[src/rtl/mul_exp_norm_pipe.sv]
// mul_exp_norm_pipe: 2-stage exponent adjust/classify pipeline; define MUL_EXP_SAT_EN to saturate the exponent on ovf/unf
module mul_exp_norm_pipe #(
  parameter int EXP_W  = 8,
  parameter int LOPD_W = 8
) (
  input  logic              i_clk,
  input  logic              i_rst_n,
  input  logic              i_valid,
  output logic              o_ready,
  input  logic              i_un_flag,
  input  logic              i_ov_flag,
  input  logic              i_zero_flag,
  input  logic [LOPD_W-1:0] i_one_pos,
  input  logic [EXP_W-1:0]  i_data_exp,
  output logic              o_valid,
  input  logic              i_ready,
  output logic [EXP_W-1:0]  o_exp_adjust,
  output logic              o_exp_ovf,
  output logic              o_exp_unf
);
  localparam int SW = EXP_W + 2;
  localparam logic [SW-1:0] MAX_EXP = {2'b00, {EXP_W{1'b1}}};
  logic             adv, s1_valid, s1_zero, ovf_d, unf_d;
  logic [SW-1:0]    s1_sum, sum_d, exp_x, pos_x;
  logic [EXP_W-1:0] adj_d;
  assign adv     = ~o_valid | i_ready;
  assign o_ready = adv;
  // Sum is two's complement at EXP_W+2 bits so both +1 carry and negative results survive
  always_comb begin
    exp_x = {2'b00, i_data_exp};
    pos_x = {{(SW-LOPD_W){1'b0}}, i_one_pos};
    sum_d = i_ov_flag ? exp_x + SW'(1) : i_un_flag ? exp_x : exp_x - pos_x;
  end
  always_comb begin
    ovf_d = ~s1_zero & ~s1_sum[SW-1] & (s1_sum >= MAX_EXP);
    unf_d = ~s1_zero & (s1_sum[SW-1] | (s1_sum == '0));
`ifdef MUL_EXP_SAT_EN
    adj_d = s1_zero ? '0 : ovf_d ? '1 : unf_d ? '0 : s1_sum[EXP_W-1:0];
`else
    adj_d = s1_zero ? '0 : s1_sum[EXP_W-1:0];
`endif
  end
  always_ff @(posedge i_clk or negedge i_rst_n) begin
    if (!i_rst_n) begin
      s1_valid     <= 1'b0;
      s1_sum       <= '0;
      s1_zero      <= 1'b0;
      o_valid      <= 1'b0;
      o_exp_adjust <= '0;
      o_exp_ovf    <= 1'b0;
      o_exp_unf    <= 1'b0;
    end else if (adv) begin
      s1_valid     <= i_valid & o_ready;
      s1_sum       <= sum_d;
      s1_zero      <= i_zero_flag;
      o_valid      <= s1_valid;
      o_exp_adjust <= adj_d;
      o_exp_ovf    <= ovf_d;
      o_exp_unf    <= unf_d;
    end
  end
endmodule

[config.mk]
export PLATFORM = ihp-sg13g2
export DESIGN_NAME = mul_exp_norm_pipe
export DESIGN_NICKNAME = d
export VERILOG_FILES = /design/src/rtl/mul_exp_norm_pipe.sv
export SDC_FILE = /design/constraint.sdc
export NUM_CORES = 1
export LEC_CHECK = 0
export BUFFER_PORTS_ARGS = -buffer_cell sg13g2_buf_2
export CAP_MARGIN = 20
export CORE_MARGIN = 20
export CORE_UTILIZATION = 58
export DETAILED_ROUTE_END_ITERATION = 6
export PLACE_DENSITY = 0.89
export SKIP_LAST_GASP = 1
export SYNTH_ARGS = -nofsm -noshare
export SYNTH_HDL_FRONTEND = slang
export SYNTH_SLANG_ARGS = --single-unit
[constraint.sdc]
create_clock -name i_clk -period 3.5 [get_ports i_clk]
set_input_delay 0.525 -clock i_clk [delete_from_list [all_inputs] [get_ports i_clk]]
set_output_delay 0.525 -clock i_clk [all_outputs]
set_load 0.02 [all_outputs]
==> key figures, run 1 <==
GRT
  – GRT overflow: 0
  – Antenna violations before repair: 0
  – GRT Util Overall: 6.373%
  – Global-route wire length before repair: roughly 9000 microns
  – Vias in the first global route: 1469
  – Pin count of the biggest net entering global routing: 9

CTS
  – # clock sinks: 23
  – Clock network latency to the later pin of the worst-skew pair: 0.19 ns
  – Worst-case clock buffer depth: 2
  – Clk Tree Root Cell: sg13g2_buf_4
  – Hold-fix buffer count after cts: 0
  – Clock tree from TritonCTS: done
  – CTS HTree Levels: 2
  – Buffers inserted during post-CTS setup optimization: 0
  – Clock transition at the registers of the reported paths: 0.04 ns
  – Resize count post-CTS: 0
  – Clock buffer count from CTS: 5

Run status
  – Result of the run: finished clean

Logic synthesis
  – Top cells by area, synth: sg13g2_dfrbpq_1 40%, sg13g2_nand2_1 7.1%, sg13g2_o21ai_1 7.0%, sg13g2_nand2b_1 6.0%, sg13g2_mux2_1 4.5%
  – Cell accounting for the most synthesized area: sg13g2_dfrbpq_1
  – Most numerous cell types in the synthesized netlist: 28 x sg13g2_nand2_1, 23 x sg13g2_dfrbpq_1, 22 x sg13g2_o21ai_1, 19 x sg13g2_nand2b_1, 14 x sg13g2_nor2_1
  – Average cell area after synthesis: 14.25 sq um
  – Number of nets produced by synthesis: 223
  – Sequential area share after synthesis: 39.53%
  – Post-synthesis instance total: 200
  – Synthesis warning total: 1
  – Share of the synthesized area in the top cell type: 39.53%
  – Most frequently used flop master after synthesis: sg13g2_dfrbpq_1
  – Post-synthesis cell area: 2850 sq um
  – Distinct cell type count after synthesis: 30
  – #FFs+latches synth: 23
  – Leading cell type by number of instances after synthesis: sg13g2_nand2_1

Timing
  – Post-Route Skew: 0.003057 ns
  – Count of final max-slew check failures: 0
  – Achievable clock frequency: 611.9 MHz
  – Hold violation count in the final report: 0
  – Crit path setup slack, layout: 1.866 ns
  – Worst-Margin Slew: 0.4250 ns
  – Final critical-path share of the clock period: 46.69%
  – Unrepaired setup endpoints after global routing: no
  – Final setup viols: 0
  – Headroom to the max-slew limit: between 80% and 90%
  – Final-layout worst hold slack: 0.2832 ns
  – Minimum period implied by the final worst setup slack: 1.634 ns
  – Number of max-fanout violations in the final report: 0
  – Setup TNS Final: 0 ns

Power and ir drop
  – Worst VDD drop: 1.003 mV
  – Sequential power share: between 60 and 70%
  – Power per cell area: 203.1 nW/um^2
  – Internal power contribution: 0.5161 mW
  – Final total power: 0.6584 mW
  – Sw Share: 21.60%
  – Leakage: 91.91 nW
  – Sw Pwr: 0.1422 mW
  – Clk network pwr share: 16.0%
  – Combinational share of power: 19.9%

Placement
  – Final weighted congestion in routability-driven placement: 0.5234
  – IO Port Bufs: 34
  – HPWL after detailed placement: ~4300 microns
  – Post-Place Worst Slack: 1.707 ns
  – Placed Cells: around 240
  – Area after detailed placement: ~3200 sq um

Worst setup path
  – Critical path cell sequence: buf_2 > nor2b_2 > a221oi_1 > a221oi_1 > a22oi_1 > xnor2_1 > a221oi_1
  – Crit path max fanout: 6
  – Delay of the slowest cell on the worst path: 0.38 ns
  – Most used cell, CP: sg13g2_a221oi_1
  – Capturing element type of the critical path: flop
  – Startpoint Class: primary input
  – Critical Path RT: roughly 3.6 ns
  – Crit Path Category: in2reg
  – Arrival time at the worst endpoint: 1.68 ns
  – Cell at the slowest stage of the critical path: sg13g2_a221oi_1

Die
  – Number of rows in the core area: 17
  – Horiz. Die Dim: 110.1 microns
  – Core area: ~4500 sq um
  – Initial standard-cell utilization of the core: 63.73%
  – Num tapcells: 0
  – Die Outline Area: ~12000 sq um
  – Die height: ~110 microns
  – IO Count: 35

Routing
  – Routed via count divided by cell count: 6.270
  – Wire length after detailed routing: 5249 microns
  – Wire length per cell after detailed routing: 21.51 microns
  – Post-route DRC violation count: 0
  – Overall via count from detail_route: 1530
  – First-pass iteration count of the detailed router: 4
  – Number of antenna-violating nets in the routed design: 0
  – Initial detailed-routing violation count: 123

Cells and area
  – Core occupancy in the finished layout: 72.49%
  – Synthesis-to-layout area growth: 13.75%
  – Finished Cell Area: 3242 sq um
  – Share of final-layout standard cells stronger than drive strength 1: 16.80%
  – Final net count: 268
  – Post-layout instance count excluding filler cells: about 240
  – Filler cells: 230
  – Final antenna diode count: 0

Worst hold path
  – Worst min path class: reg2reg

Run
  – Count of maximum capacitance violations: 0
-- cell type report --
type                       instances  area (sq um)  area share [%]
clock buffer                       5         72.58           2.238
clock inverter                     1         5.443          0.1679
inverter                           8         45.36           1.399
multi-input combinational        162          1604           49.47
sequential                        23          1127           34.75
timing repair buffer              45         388.3           11.98
-- path summary, 6_finish.rpt --
path	depth (start not counted)	to	startpoint	slack, ns
max	7	s1_sum[7]	i_data_exp[1]	1.87
min	1	o_valid	s1_valid	0.28
max reg2reg	7	s1_sum[4]	o_valid	2.26
min reg2reg	1	o_valid	s1_valid	0.28
max in group asynchronous	3	s1_sum[4]	i_rst_n	2.52
min in group asynchronous	1	o_exp_adjust[7]	i_rst_n	0.52
-- cell usage in the layout (no fill, tap or decap), drive strengths merged, types with 7 or more instances in the layout --
| master | instances |
|---|---|
| a21oi | 9 |
| buf | 50 |
| dfrbpq | 23 |
| inv | 9 |
| mux2 | 7 |
| nand2 | 28 |
| nand2b | 19 |
| nand3 | 7 |
| nor2 | 14 |
| nor2b | 7 |
| o21ai | 22 |
-- worst max-delay path: cells and delay by family --
family	cells	cell delay, ns
AOI/OAI and AO/OA	4	0.79
buffers and inverters	1	0.09
and+or+nand+nor	1	0.14
xor gates and xnor gates	1	0.14
-- flip-flops by register name, summed over array words and instances, names as in the netlist --
signal / flops
o_exp_ovf: 1
s1_sum: 10
s1_valid: 1
o_valid: 1
o_exp_adjust: 8
s1_zero: 1
o_exp_unf: 1
-- power by group through the flow --
| stage | combinational, mW | sequential, mW | clock [mW] |
|---|---|---|---|
| 4_1_cts | 0.132 | 0.422 | 0.107 |
| 3_3_place_gp | 0.128 | 0.424 | 0 |
| 6_report | 0.131 | 0.422 | 0.105 |
| 5_1_grt | 0.146 | 0.426 | 0.117 |
| 3_5_place_dp | 0.131 | 0.426 | 0 |
| 2_1_floorplan | 0.0738 | 0.433 | 0 |
-- logic make-up after synthesis --
logic type,Yosys count,share of synthesized area (%)
compound gates,45,16.23
xor+xnor,9,4.583
buf+inv,15,4.201
simple gates,101,31.00
flops,23,39.53
mux,7,4.456
-- routing by layer --
metal / vias to the layer above / part of all wire [%] / wire length [microns] / global-route usage [%]
Metal1: 805 / - / - / -
Metal2: 678 / 56 / 2920 / 18.42
Metal3: 47 / 40 / 2124 / 8.390
Metal4: 0 / 3.9 / 204 / 0
Metal5: - / 0 / 0 / 0
(Power assumes the default switching activity.)
==> inputs of run 2 (changes only) <==
--- a/config.mk
+++ b/config.mk
@@ -8,9 +8,9 @@
 export BUFFER_PORTS_ARGS = -buffer_cell sg13g2_buf_2
 export CAP_MARGIN = 20
 export CORE_MARGIN = 20
-export CORE_UTILIZATION = 58
+export CORE_UTILIZATION = 50
 export DETAILED_ROUTE_END_ITERATION = 6
-export PLACE_DENSITY = 0.89
+export PLACE_DENSITY = 0.82
 export SKIP_LAST_GASP = 1
 export SYNTH_ARGS = -nofsm -noshare
 export SYNTH_HDL_FRONTEND = slang
==> constraint.sdc (replaced) <==
create_clock -name i_clk -period 1.3 [get_ports i_clk]
set_input_delay 0.195 -clock i_clk [delete_from_list [all_inputs] [get_ports i_clk]]
set_output_delay 0.195 -clock i_clk [all_outputs]
set_load 0.02 [all_outputs]
==> run 2 against run 1 <==
  * First-iteration DRC count down 51%
  * Sequential power grew to 2.7 times the previous value
  * Sequential share of layout area is 0.55 points lower
  * Register-to-register slack lost 2.0 ns
  * Power grew to 2.7 times the previous value
  * Hold slack got worse by 0.088 ns
  * Combinational power grew to 2.7 times the previous value
  * Via count shrank 5.4%
  * Clock power increased to 2.7 times the previous value
  * Critical path depth shrank 2
  * Critical path type is now reg2out
  * Critical endpoint is now o_ready
  * Largest power group unchanged
==> key figures, run 2 (synthesis gave the netlist of run 1 again) <==
Placement
  – HPWL after detailed placement: 4317 microns
  – IO Port Bufs: 34
  – Final weighted congestion in routability-driven placement: 0.5007

Power and ir drop
  – Sequential power share: 64.1%
  – Clk network pwr share: 15.9%
  – Leakage: about 140 nW
  – Internal power contribution: roughly 1.4 mW
  – Final total power: 1.775 mW
  – Worst VDD drop: 2.039 mV
  – Sw Share: 21.42%
  – Power per cell area: around 540 nW/um^2
  – Combinational share of power: 20.0%
  – Sw Pwr: roughly 0.38 mW

Routing
  – Wire length per cell after detailed routing: between 20 and 25 microns
  – Overall via count from detail_route: about 1400
  – Wire length after detailed routing: 5181 microns
  – Routed via count divided by cell count: 5.769
  – Number of antenna-violating nets in the routed design: 0
  – Total Metal4 wirelength after detailed routing: 81 microns
  – Initial detailed-routing violation count: 60
  – Post-route DRC violation count: 0
  – First-pass iteration count of the detailed router: 4
  – Length of routed wiring on Metal2: 2833 microns
  – Metal3 wire len: 2267 microns

Timing
  – Unrepaired setup endpoints after global routing: no
  – Final setup viols: 0
  – Setup TNS Final: 0 ns
  – Minimum period implied by the final worst setup slack: approximately 1.2 ns
  – Achievable clock frequency: 838.5 MHz
  – Number of max-fanout violations in the final report: 0
  – Count of final max-slew check failures: 0
  – Worst-Margin Slew: ~0.28 ns
  – Final-layout worst hold slack: 0.1955 ns
  – Hold violation count in the final report: 0
  – Post-Route Skew: 0.002212 ns
  – Headroom to the max-slew limit: roughly 90%
  – Final critical-path share of the clock period: 91.74%

CTS
  – Clock network latency to the later pin of the worst-skew pair: 0.19 ns
  – Worst-case clock buffer depth: 2
  – Clock buffer count from CTS: 5
  – CTS HTree Levels: 2
  – Clock tree from TritonCTS: done
  – Clock transition at the registers of the reported paths: around 0.040 ns
  – Clk Tree Root Cell: sg13g2_buf_4
  – # clock sinks: 23
  – Buffers inserted during post-CTS setup optimization: 0
  – Hold-fix buffer count after cts: 0
  – Resize count post-CTS: 0

Cells and area
  – Synthesis-to-layout area growth: 15.60%
  – Total area of multi-input combinational cells: roughly 1600 sq um
  – Core occupancy in the finished layout: between 60% and 70%
  – Largest Register: s1_sum
  – Most frequent cells in the layout: 35 x sg13g2_buf_2, 28 x sg13g2_nand2_1, 23 x sg13g2_dfrbpq_1, 22 x sg13g2_o21ai_1, 19 x sg13g2_nand2b_1
  – Final net count: between 200 and 300
  – Share of final-layout standard cells stronger than drive strength 1: 16.73%
  – Flip-flop count of the largest register after layout: 10
  – Sequential cell area: approximately 1100 sq um
  – Filler cells: 309
  – Commonest non-fill, non-tap cell in the layout: sg13g2_buf_2
  – Final antenna diode count: 0
  – Largest registers: s1_sum: 10 flops, o_exp_adjust: 8 flops

Worst setup path
  – Startpoint of the worst-slack reg-to-reg timing path: o_valid
  – Crit path max fanout: 8
  – Startpoint Class: flop
  – Critical Path RT: 1.11 ns
  – Slack of the worst reg-to-reg path: 0.25 ns
  – Cell at the slowest stage of the critical path: sg13g2_dfrbpq_1
  – Timing startpoint of the critical path: o_valid
  – Crit Path Category: reg2out
  – Reg-to-Reg End: s1_sum[0]
  – Number of cells on the worst reg-to-reg path: 6
  – Capturing element type of the critical path: output port
  – Most used cell, CP: sg13g2_buf_1
  – Critical path cell sequence: nor2b_1 > inv_1 > buf_1 > buf_1 > buf_2
  – Delay of the slowest cell on the worst path: 0.18 ns
  – Arrival time at the worst endpoint: 1.00 ns

GRT
  – Pin count of the biggest net entering global routing: 9
  – GRT Util Overall: 5.424%
  – Antenna violations before repair: 0
  – GRT overflow: 0
  – Global-route wire length before repair: about 8300 microns
  – Vias in the first global route: 1433

Worst hold path
  – Hold Startpoint: i_zero_flag
  – Number of cells on the worst hold path: 2
  – Hold Crit Endpoint: s1_zero
  – Worst min path class: in2reg

Die
  – Die height: 115.5 microns
  – Die Outline Area: 13340 sq um
  – Core area: 5378 sq um
  – Initial standard-cell utilization of the core: a little over half
  – Num tapcells: 0
  – Horiz. Die Dim: roughly 120 microns
  – Number of rows in the core area: 19
  – IO Count: 35

Run status
  – Result of the run: finished clean

Run
  – Count of maximum capacitance violations: 0
==> run 2: changes by cell type in the layout (fill, tap and decap cells not counted) <==
| cell | delta |
|---|---|
| sg13g2_buf_1 | +6 |
| sg13g2_buf_2 | +1 |
==> run 2: through the flow <==
step / cell area (sq um) / instances / setup slack [ns]
3_5_place_dp: 3217 / 245 / 0.03291
6_report: 3295 / 251 / 0.1074
5_1_grt: 3295 / 251 / 0.01649
4_1_cts: 3295 / 251 / 0.07951
2_1_floorplan: 2850 / 200 / 0.1673
3_3_place_gp: 3217 / 245 / 0.02997
==> run 2: critical path, delay by kind of cell (launching register included) <==
| family | cells | cell delay, ns |
|---|---|---|
| DFF | 1 | 0.18 |
| buffers and inverters | 4 | 0.50 |
| and+or+nand+nor | 1 | 0.14 |
==> run 2: power groups by stage <==
stage	Combinational (mW)	Sequential, mW	Clock (mW)
2_1_floorplan	0.199	1.17	0
3_3_place_gp	0.353	1.15	0
3_5_place_dp	0.358	1.15	0
4_1_cts	0.359	1.14	0.290
5_1_grt	0.397	1.15	0.314
6_report	0.356	1.14	0.281
==> run 2: worst max path at each step <==
stage                      to  slack (ns)  depth (start not counted)
floorplan           s1_sum[7]        0.17                          6
global route          o_ready        0.02                          5
CTS                   o_ready        0.08                          5
detailed placement  s1_sum[7]        0.03                          7
global placement    s1_sum[7]        0.03                          7
finish                o_ready        0.11                          5
==> run 2: layer usage <==
metal	track usage, %	vias to the layer above	part of all wire, %
Metal2	13.35	610	55
Metal3	8.898	16	44
Metal4	0	0	1.6
Metal1	-	822	-
Metal5	0	-	0
==> run 2: final cells by class <==
type / count / share of cell area (%)
flip-flops and latches: 23 / 34.20
clock inverters: 1 / 0.1652
multi-input cells: 162 / 48.68
inverters: 8 / 1.377
repair buffers: 52 / 13.38
clock buffers: 5 / 2.203
